## src/rtl/ifetch_pkg.sv

```systemverilog
// ============================================================================
// Module : ifetch_pkg
// Brief  : Shared encodings and defaults for the instruction-fetch stage.
// Rev    : 1.0
// ============================================================================
`default_nettype none

package ifetch_pkg;

    localparam logic [31:0] DEFAULT_RESET_PC = 32'h0000_0000;

    typedef logic [1:0] redirect_t;

    localparam redirect_t RD_NONE = 2'b00;
    localparam redirect_t RD_BR   = 2'b01;
    localparam redirect_t RD_J    = 2'b10;
    localparam redirect_t RD_JR   = 2'b11;

    localparam logic [1:0] ST_READY = 2'd0;
    localparam logic [1:0] ST_FETCH = 2'd1;
    localparam logic [1:0] ST_DROP  = 2'd2;

    function automatic logic [31:0] word_align(input logic [31:0] a);
        return {a[31:2], 2'b00};
    endfunction

endpackage

`default_nettype wire

```

## src/rtl/ifetch_if.sv

```systemverilog
// ============================================================================
// Module : ifetch_if
// Brief  : Instruction-memory req/ack port between fetch stage and memory.
// Rev    : 1.0
// ============================================================================
`default_nettype none

interface ifetch_if;
    logic        o_imem_req;
    logic [31:0] o_imem_addr;
    logic        i_imem_ack;
    logic [31:0] i_imem_rdata;

    modport master (
        output o_imem_req,
        output o_imem_addr,
        input  i_imem_ack,
        input  i_imem_rdata
    );

    modport slave (
        input  o_imem_req,
        input  o_imem_addr,
        output i_imem_ack,
        output i_imem_rdata
    );
endinterface

`default_nettype wire

```

## src/rtl/ifetch_pc_target.sv

```systemverilog
// ============================================================================
// Module : pc_target
// Brief  : Combinational redirect target mux (branch / jump / jr).
// Rev    : 1.0
// ============================================================================
`default_nettype none

module pc_target
    import ifetch_pkg::*;
(
    input  wire redirect_t   redirect,
    input  wire logic [31:0] id_pc4,
    input  wire logic [15:0] imm16,
    input  wire logic [25:0] imm26,
    input  wire logic [31:0] jr_addr,
    output logic      [31:0] target
);

    always_comb begin
        target = id_pc4;
        case (redirect)
            RD_BR:   target = id_pc4 + {{14{imm16[15]}}, imm16, 2'b00};
            RD_J:    target = {id_pc4[31:28], imm26, 2'b00};
            RD_JR:   target = word_align(jr_addr);
            default: target = id_pc4;
        endcase
    end

endmodule

`default_nettype wire

```

## src/rtl/ifetch.sv

```systemverilog
// ============================================================================
// Module : ifetch
// Brief  : Fetch stage: PC, single-outstanding imem request, IF/ID output reg.
// Rev    : 1.0
// ============================================================================
`default_nettype none

module ifetch
    import ifetch_pkg::*;
#(
    parameter logic [31:0] RESET_PC = DEFAULT_RESET_PC
) (
    input  wire              clk,
    input  wire              rst_n,
    ifetch_if.master         imem,
    output logic      [31:0] o_ins,
    output logic      [31:0] o_pc4,
    output logic             o_valid,
    input  wire              i_stall,
    input  wire redirect_t   i_redirect,
    input  wire logic [31:0] i_id_pc4,
    input  wire logic [15:0] i_imm16,
    input  wire logic [25:0] i_imm26,
    input  wire logic [31:0] i_jr_addr
);

    logic [1:0]  r_state;
    logic [31:0] r_pc;
    logic [31:0] w_target;
    logic        w_redir;
    logic        w_consume;

    assign w_redir   = (i_redirect != RD_NONE);
    assign w_consume = o_valid && !i_stall;

    pc_target u_pc_target (
        .redirect (i_redirect),
        .id_pc4   (i_id_pc4),
        .imm16    (i_imm16),
        .imm26    (i_imm26),
        .jr_addr  (i_jr_addr),
        .target   (w_target)
    );

    always_ff @(posedge clk or negedge rst_n) begin
        if (!rst_n) begin
            r_state          <= ST_READY;
            r_pc             <= RESET_PC;
            imem.o_imem_req  <= 1'b0;
            imem.o_imem_addr <= RESET_PC;
            o_ins            <= 32'h0;
            o_pc4            <= 32'h0;
            o_valid          <= 1'b0;
        end else begin
            if (w_consume) begin
                o_valid <= 1'b0;
            end
            case (r_state)
                ST_READY: begin
                    if (w_redir) begin
                        r_pc <= w_target;
                    end else if (!o_valid || !i_stall) begin
                        imem.o_imem_req  <= 1'b1;
                        imem.o_imem_addr <= r_pc;
                        r_state          <= ST_FETCH;
                    end
                end
                ST_FETCH: begin
                    if (imem.i_imem_ack) begin
                        imem.o_imem_req <= 1'b0;
                        r_state         <= ST_READY;
                        if (w_redir) begin
                            r_pc <= w_target;
                        end else begin
                            o_ins   <= imem.i_imem_rdata;
                            o_pc4   <= imem.o_imem_addr + 32'd4;
                            o_valid <= 1'b1;
                            r_pc    <= imem.o_imem_addr + 32'd4;
                        end
                    end else if (w_redir) begin
                        // Request must complete at its original address; its data is dropped.
                        r_pc    <= w_target;
                        r_state <= ST_DROP;
                    end
                end
                ST_DROP: begin
                    if (w_redir) begin
                        r_pc <= w_target;
                    end
                    if (imem.i_imem_ack) begin
                        imem.o_imem_req <= 1'b0;
                        r_state         <= ST_READY;
                    end
                end
                default: r_state <= ST_READY;
            endcase
            // No delay slot: any redirect squashes the held instruction, stalled or not.
            if (w_redir) begin
                o_valid <= 1'b0;
            end
        end
    end

endmodule

`default_nettype wire

```

## src/flat_wrapper.sv

```systemverilog
// flat-port wrapper written by rule: the top's interface ports become plain ports
module ifetch_flat import ifetch_pkg::*;
#(
    parameter logic [31:0] RESET_PC = DEFAULT_RESET_PC
)
  (clk, rst_n, o_ins, o_pc4, o_valid, i_stall, i_redirect, i_id_pc4, i_imm16, i_imm26, i_jr_addr, imem_o_imem_req, imem_o_imem_addr, imem_i_imem_ack, imem_i_imem_rdata);
  ifetch_if imem_i ();
  input  wire clk;
  input  wire rst_n;
  output logic      [31:0] o_ins;
  output logic      [31:0] o_pc4;
  output logic o_valid;
  input  wire i_stall;
  input  wire redirect_t i_redirect;
  input  wire logic [31:0] i_id_pc4;
  input  wire logic [15:0] i_imm16;
  input  wire logic [25:0] i_imm26;
  input  wire logic [31:0] i_jr_addr;
  output wire logic [$bits(imem_i.o_imem_req)-1:0] imem_o_imem_req;
  output wire logic [$bits(imem_i.o_imem_addr)-1:0] imem_o_imem_addr;
  input wire logic [$bits(imem_i.i_imem_ack)-1:0] imem_i_imem_ack;
  input wire logic [$bits(imem_i.i_imem_rdata)-1:0] imem_i_imem_rdata;
  assign imem_o_imem_req = imem_i.o_imem_req;
  assign imem_o_imem_addr = imem_i.o_imem_addr;
  assign imem_i.i_imem_ack = imem_i_imem_ack;
  assign imem_i.i_imem_rdata = imem_i_imem_rdata;
  ifetch #(.RESET_PC(RESET_PC)) u_core (.clk(clk), .rst_n(rst_n), .imem(imem_i), .o_ins(o_ins), .o_pc4(o_pc4), .o_valid(o_valid), .i_stall(i_stall), .i_redirect(i_redirect), .i_id_pc4(i_id_pc4), .i_imm16(i_imm16), .i_imm26(i_imm26), .i_jr_addr(i_jr_addr));
endmodule
```

## config.mk

```make
export PLATFORM = asap7
export DESIGN_NAME = ifetch_flat
export DESIGN_NICKNAME = d
export VERILOG_FILES = /design/src/rtl/ifetch_pkg.sv /design/src/rtl/ifetch_if.sv /design/src/rtl/ifetch_pc_target.sv /design/src/rtl/ifetch.sv /design/src/flat_wrapper.sv
export SDC_FILE = /design/constraint.sdc
export NUM_CORES = 1
export LEC_CHECK = 0
export BUFFER_PORTS_ARGS = -buffer_cell BUFx2_ASAP7_75t_R
export CAP_MARGIN = 10
export CORE_ASPECT_RATIO = 1.2
export CORE_UTILIZATION = 35
export CORNER = WC
export DETAILED_ROUTE_END_ITERATION = 10
export PLACE_DENSITY_LB_ADDON = 0.25
export SETUP_SLACK_MARGIN = 40.0
export SYNTH_ARGS = -nofsm -noshare
export SYNTH_HDL_FRONTEND = slang
export SYNTH_SLANG_ARGS = --single-unit
export TNS_END_PERCENT = 30
```

## constraint.sdc

```tcl
# times in ps, capacitances in fF
create_clock -name clk -period 690 [get_ports clk]
set_input_delay 34.5 -clock clk [delete_from_list [all_inputs] [get_ports clk]]
set_output_delay 34.5 -clock clk [all_outputs]
set_load 5 [all_outputs]
```

==> flow_metrics.tcl, run 1 <==
set metrics [dict create \
    p_clk_share_pct 28.7 \
    synth_top_area_share_pct 37.3 \
    cts_root_buf "BUFx8" \
    dieArea_um2 465 \
    fin_tns_setup_ps 0 \
    clk_pin_slew_ps 18 \
    rrSetupSlack_ps 53 \
    crit_type "reg -> reg" \
    r2r_start "u_core.imem.o_imem_addr[4]" \
    ys_types 40 \
    internal_power_w 0.000527 \
    swShare_pct 36.4 \
    route.m4.wl_um 333 \
    core_area_um2 380 \
    wl_m2_mm 1.37 \
    wl_per_cell_um 2.15 \
    critical_path_arrival_ps 715 \
    tritoncts "done" \
    cp-start-kind "flip-flop" \
    ys_seq_area_share_pct 37.3 \
    grt_overflow_total 0 \
    leakage_nw 1700 \
    grt_usage_pct 8.94 \
    drive_gt1_share_pct 44.3 \
    setup.worst_path.start "u_core.imem.o_imem_addr[4]" \
    drv_slew 0 \
    ys.flop_type "DFFASRHQNx1" \
    worstPathRequired_ps 767 \
    ys_top_cells_by_area "DFFASRHQNx1, AO21x1, AND2x2, INVx1, OA21x2" \
    synth_top_area_cell "DFFASRHQNx1" \
    ant_nets 0 \
    synth_area_um2 134 \
    grt_pass1_wl_mm 5.23 \
    ys_warn_count 1 \
    avgSynthCellArea_um2 0.132 \
    reg2reg_to "u_core.r_pc[25]" \
    ir_drop_v 0.00196 \
    drt_iter0_drc 235 \
    synth-seq-cells 132 \
    finalHoldViolCount 0 \
    clock_sink_count 132 \
    tightest_slew_ps 222 \
    drv_cap 0 \
    die_w_um 19.9 \
    combPwrFrac_pct 40.5 \
    fin_crit_sh_pct 92.4 \
    drt-total-wl_mm 3.43 \
    dr.pass1.iters 4 \
    numCtsBuffers 17 \
    start_util_pct 35.3 \
    cp-endpoint "u_core.r_pc[25]" \
    hpwl_mm 2.71 \
    insertion_delay_ps 114 \
    num_vias 10700 \
    rows 79 \
    vias_per_cell 6.71 \
    ff2ff_path_depth 8 \
    area_delta_synth_final_pct 27.2 \
    insertedDiodeCount 0 \
    skew_ps 10.0 \
    grt_max_degree 74 \
    setup_ws_ps 52.7 \
    ctsHoldBuffers 55 \
    io_pins 242 \
    max_freq_mhz 1570 \
    hold_path.class "in -> reg" \
    grt_pass1_vias 9689 \
    p_switching_w 0.000303 \
    finalCriticalPeriod_ps 637 \
    async_flop_share_pct 100 \
    power_density_mw_per_mm2 4880 \
    drc 0 \
    rsz0062_at_grt "no" \
    die_h_um 23.4 \
    portBuffers 239 \
    routabilityCongestion 0.572 \
    cts-htree-levels 4 \
    status "finished clean" \
    end_kind "flip-flop" \
    clockBufferDepth 2 \
    slew_headroom_pct 30.5 \
    p_total_w 0.000832 \
    syn_inst 1015 \
    postCtsSetupRepairBufs 0 \
    setup_viol_count_final 0 \
    pwr-share-seq_pct 30.9 \
    whs_ps 5.53 \
    wl_m3_mm 1.63 \
    nNetsFinal 1567 \
    place_ws_ps 63.1 \
    cp_max_fo 10 \
]
-- cell usage after synthesis, types with 2 or more instances --
| cell type | count |
|---|---|
| NOR2x1 | 14 |
| AO32x1 | 9 |
| NAND3x1 | 2 |
| AO21x1 | 118 |
| OA31x2 | 2 |
| AND2x2 | 98 |
| DFFASRHQNx1 | 132 |
| XOR2x2 | 29 |
| NOR3x1 | 3 |
| AOI211x1 | 4 |
| AO22x1 | 20 |
| NAND2x1 | 58 |
| OR4x1 | 14 |
| INVx1 | 143 |
| AND3x1 | 30 |
| OA211x2 | 16 |
| OR3x1 | 30 |
| AO211x2 | 4 |
| OAI22x1 | 5 |
| AND5x1 | 6 |
| OA22x2 | 3 |
| OA21x2 | 61 |
| AO31x2 | 4 |
| OR2x2 | 21 |
| AOI22x1 | 5 |
| AOI21x1 | 22 |
| AO222x2 | 6 |
| MAJx2 | 12 |
| OAI21x1 | 23 |
| AND4x1 | 11 |
| AO221x1 | 11 |
| BUFx2 | 58 |
| XNOR2x2 | 30 |
| OR5x1 | 5 |
-- placed cells by master (no fill, tap or decap), types with 4 or more instances in the layout --
| master | count |
|---|---|
| AND2x2 | 98 |
| AND3x1 | 30 |
| AND4x1 | 11 |
| AND5x1 | 6 |
| AO211x2 | 4 |
| AO21x1 | 118 |
| AO221x1 | 11 |
| AO222x2 | 6 |
| AO22x1 | 20 |
| AO31x2 | 4 |
| AO32x1 | 9 |
| AOI211x1 | 4 |
| AOI21x1 | 22 |
| AOI22x1 | 5 |
| BUFx16f | 16 |
| BUFx2 | 308 |
| BUFx3 | 4 |
| BUFx8 | 4 |
| DFFASRHQNx1 | 132 |
| INVx1 | 142 |
| INVx3 | 5 |
| MAJx2 | 12 |
| NAND2x1 | 58 |
| NOR2x1 | 14 |
| OA211x2 | 16 |
| OA21x2 | 61 |
| OAI21x1 | 23 |
| OAI22x1 | 5 |
| OR2x2 | 21 |
| OR3x1 | 30 |
| OR4x1 | 14 |
| OR5x1 | 5 |
| TIEHIx1 | 132 |
| XNOR2x2 | 30 |
| XOR2x2 | 29 |
-- per-stage QoR --
stage | instances | instance area, µm² | utilization [%]
2_1_floorplan | 1146 | 140 | -
3_3_place_gp | 1506 | 159 | 41.9
3_5_place_dp | 1506 | 159 | 41.9
4_1_cts | 1593 | 170 | 44.8
5_1_grt | 1593 | 170 | 44.8
6_report | 1593 | 170 | 44.8
-- power by group through the flow --
| stage | combinational, W | clock [W] | sequential, W |
|---|---|---|---|
| after global placement | 0.000333 | 0 | 0.000259 |
| after floorplan | 0.000244 | 0 | 0.000257 |
| after global routing | 0.000353 | 0.000248 | 0.000260 |
| after detailed placement | 0.000334 | 0 | 0.000260 |
| final | 0.000337 | 0.000238 | 0.000257 |
| after CTS | 0.000339 | 0.000242 | 0.000257 |
-- cells by family (layout without fill, tap and decap cells) --
| family | Yosys count | after routing | share of synthesized area, % |
|---|---|---|---|
| AO/OA/AOI/OAI | 315 | 315 | 26.3 |
| AND/OR/NAND/NOR | 292 | 292 | 19.8 |
| buffers and inverters | 202 | 491 | 7.93 |
| flip-flops | 132 | 132 | 37.3 |
| XOR/XNOR | 60 | 60 | 7.19 |
| adder cells (fa/ha/maj) | 13 | 13 | 1.33 |
| other | 1 | 132 | 0.0326 |
-- layout make-up --
class / instances / area [µm²]
Timing Repair Buffer: 316 / 23.4
Tap cell: 158 / 4.61
Sequential cell: 132 / 50.0
Clock inverter: 10 / 0.831
Fill cell: 2007 / 210
Inverter: 143 / 6.27
Tie cell: 132 / 5.77
Multi-Input combinational cell: 680 / 73.3
Clock buffer: 22 / 6.27
-- per-layer routing --
| metal | GRT usage (%) | vias up | part of all wire [%] |
|---|---|---|---|
| M4 | 2.82 | 103 | 9.7 |
| M7 | 0 | - | 0 |
| M5 | 2.51 | 2 | 3.0 |
| M3 | 17.6 | 591 | 47 |
| M1 | - | 4132 | - |
| M2 | 21.0 | 5868 | 40 |
| M6 | 0 | 0 | 0 |
-- flip-flops by register name, indices dropped and copies added (netlist names) --
signal	cells
u_core.o_ins	32
u_core.o_valid	1
u_core.imem.o_imem_addr	32
u_core.o_pc4	32
u_core.r_state	2
u_core.r_pc	32
u_core.imem.o_imem_req	1
-- worst min path at each step --
stage | from | end | slack [ps] | cells past startpoint
after floorplan | rst_n | u_core.imem.o_imem_addr[0] | 6 | 0
after global placement | rst_n | u_core.r_pc[1] | 65 | 1
after detailed placement | rst_n | u_core.imem.o_imem_addr[1] | 64 | 1
after CTS | imem_i_imem_rdata[24] | u_core.o_ins[24] | 0.03 | 4
after global routing | imem_i_imem_rdata[16] | u_core.o_ins[16] | 0.06 | 4
final | imem_i_imem_rdata[1] | u_core.o_ins[1] | 6 | 4
-- worst max-delay path, stage by stage, from the launching register on --
cell and delay (ps):
DFFASRHQNx1 107, OR5x1 77, OR5x1 89, OR3x1 97, OR4x1 83, NAND2x1 22, AND3x1 52, OR2x2 37
OA211x2 36
Note: power is estimated with default switching activity, not from simulation.
==> inputs of run 2 (changes only) <==
Settings changed: ABC_AREA set to 1, CTS_CLUSTER_SIZE set to 30.
==> run 2 against run 1 <==
Against the previous run: synthesized cell count rose by 9.0%; clock skew rose by 3.3 ps; first-iteration DRC count fell by 32%; flip-flop and latch count did not move; critical path type unchanged.
==> flow_metrics.tcl, run 2 <==
set metrics [dict create \
    status "finished clean" \
    fin_tns_setup_ps 0 \
    clockBufferDepth 2 \
    die_w_um 20.4 \
    nFillCells 2093 \
    insertion_delay_ps 115 \
    worstPathRequired_ps 787 \
    finalHoldViolCount 0 \
    regArea_um2 50.0 \
    drt-total-wl_mm 3.83 \
    dieArea_um2 490 \
    slew_headroom_pct 31.9 \
    crit_type "reg -> reg" \
    postCtsSetupRepairBufs 0 \
    min_from "i_id_pc4[2]" \
    tightest_slew_ps 218 \
    cts-htree-levels 4 \
    wl_m3_mm 1.90 \
    async_flop_share_pct 100 \
    num_vias 11500 \
    hold_path.class "in -> reg" \
    insertedDiodeCount 0 \
    routabilityCongestion 0.565 \
    grt_overflow_total 0 \
    core_area_um2 400 \
    area_delta_synth_final_pct 29.4 \
    critical_path_arrival_ps 625 \
    cp-endpoint "u_core.r_pc[22]" \
    ys_top_cells_by_area "DFFASRHQNx1, AOI21x1, AO21x1, OAI21x1, NOR2x1" \
    ys_warn_count 1 \
    drc 0 \
    r2r_start "u_core.r_state[0]" \
    start_util_pct 35.4 \
    power_density_mw_per_mm2 4800 \
    io_pins 242 \
    drive_gt1_share_pct 35.0 \
    syn_inst 1106 \
    synth-seq-cells 132 \
    ys_seq_area_share_pct 35.3 \
    setup_viol_count_final 0 \
    ys.flop_type "DFFASRHQNx1" \
    skew_ps 13.3 \
    grt_usage_pct 9.53 \
    ir_drop_v 0.00209 \
    tritoncts "done" \
    hpwl_mm 2.97 \
    drv_slew 0 \
    final_common_cell "BUFx2" \
    rsz0062_at_grt "no" \
    synth_top_area_share_pct 35.3 \
    drt_iter0_drc 160 \
    finalCriticalPeriod_ps 527 \
    cp_max_fo 11 \
    wl_m2_mm 1.43 \
    multi_input_area_um2 79.6 \
    max_freq_mhz 1900 \
    ff2ff_path_depth 7 \
    reg2reg_to "u_core.r_pc[22]" \
    rrSetupSlack_ps 163 \
    final_cell_mix "BUFx2, INVx1, DFFASRHQNx1, TIEHIx1, AO21x1" \
    p_total_w 0.000881 \
    drv_cap 0 \
    avgSynthCellArea_um2 0.128 \
    clk_pin_slew_ps 18 \
    numCtsBuffers 17 \
    yosysMostFrequentCell "INVx1" \
    dr.pass1.iters 4 \
    route.m4.wl_um 364 \
    die_h_um 24.0 \
    fin_crit_sh_pct 76.4 \
    ys_types 43 \
    cp-start-kind "flip-flop" \
    grt_pass1_vias 10800 \
    synth_area_um2 142 \
    clock_sink_count 132 \
    setup.worst_path.start "u_core.r_state[0]" \
    wl_per_cell_um 2.18 \
    nNetsFinal 1728 \
    leakage_nw 1800 \
    yosys-top-cells-count "INVx1, DFFASRHQNx1, AO21x1" \
    ctsHoldBuffers 118 \
    ant_nets 0 \
    vias_per_cell 6.54 \
    rows 81 \
    grt_pass1_wl_mm 5.86 \
    grt_max_degree 80 \
    synth_top_area_cell "DFFASRHQNx1" \
    end_kind "flip-flop" \
    cts_root_buf "BUFx8" \
    portBuffers 239 \
]
run 2: worst max-delay path: stages, from the launching register on:
cell and delay [ps]:
DFFASRHQNx1 113, INVx1 30, AND3x1 75, NOR2x1 38, NOR2x1 101, INVx2 83
AOI21x1 45, AOI21x1 23
run 2: cell type report:
type | instances | area share [%]
multi-input cells | 741 | 43.4
flip-flops and latches | 132 | 27.3
repair buffers | 369 | 14.9
inverters | 190 | 4.63
clock buffers | 24 | 3.58
tie cells | 132 | 3.15
well taps | 162 | 2.58
clock inverters | 7 | 0.493
run 2: metrics by stage:
| stage | setup slack [ps] | hold WS, ps | cells | instance area [µm²] | util (%) |
|---|---|---|---|---|---|
| after detailed placement | 146 | 71.6 | 1608 | 167 | 41.8 |
| after floorplan | 226 | 6.25 | 1237 | 148 | - |
| after CTS | 159 | 1.06 | 1757 | 183 | 45.8 |
| after global routing | 138 | 0.773 | 1757 | 183 | 45.8 |
| after global placement | 153 | 70.0 | 1608 | 167 | 41.8 |
| final | 163 | 1.64 | 1757 | 183 | 45.8 |
run 2: power breakdown:
| group | internal, W | switching (W) |
|---|---|---|
| clock | 0.000163 | 0.0000846 |
| sequential | 0.000229 | 0.0000312 |
| combinational | 0.000143 | 0.000229 |
run 2: layer usage:
metal	track usage [%]	vias up	share of wire (%)
M7	0	-	0
M4	2.88	124	9.5
M6	0	0	0
M2	21.5	6273	37
M5	2.54	0	3.4
M1	-	4442	-
M3	19.6	657	50
run 2: worst min-delay path by stage:
stage / endpoint / slack [ps] / depth (start not counted)
after floorplan: u_core.imem.o_imem_addr[0] / 6 / 0
after global placement: u_core.o_pc4[31] / 70 / 1
after detailed placement: u_core.o_pc4[31] / 72 / 1
after CTS: u_core.r_pc[2] / 1 / 5
after global routing: u_core.r_pc[11] / 0.8 / 4
final: u_core.r_pc[2] / 2 / 5
run 2: logic make-up (layout without fill, tap and decap cells):
family | count (synthesis) | count (layout) | synth area share, %
AOI/OAI and AO/OA | 369 | 369 | 28.5
and+or+nand+nor | 321 | 321 | 21.8
buffers and inverters | 232 | 590 | 8.54
DFF | 132 | 132 | 35.3
xor gates and xnor gates | 49 | 49 | 5.58
adders and majority gates | 2 | 2 | 0.237
other | 1 | 132 | 0.0308
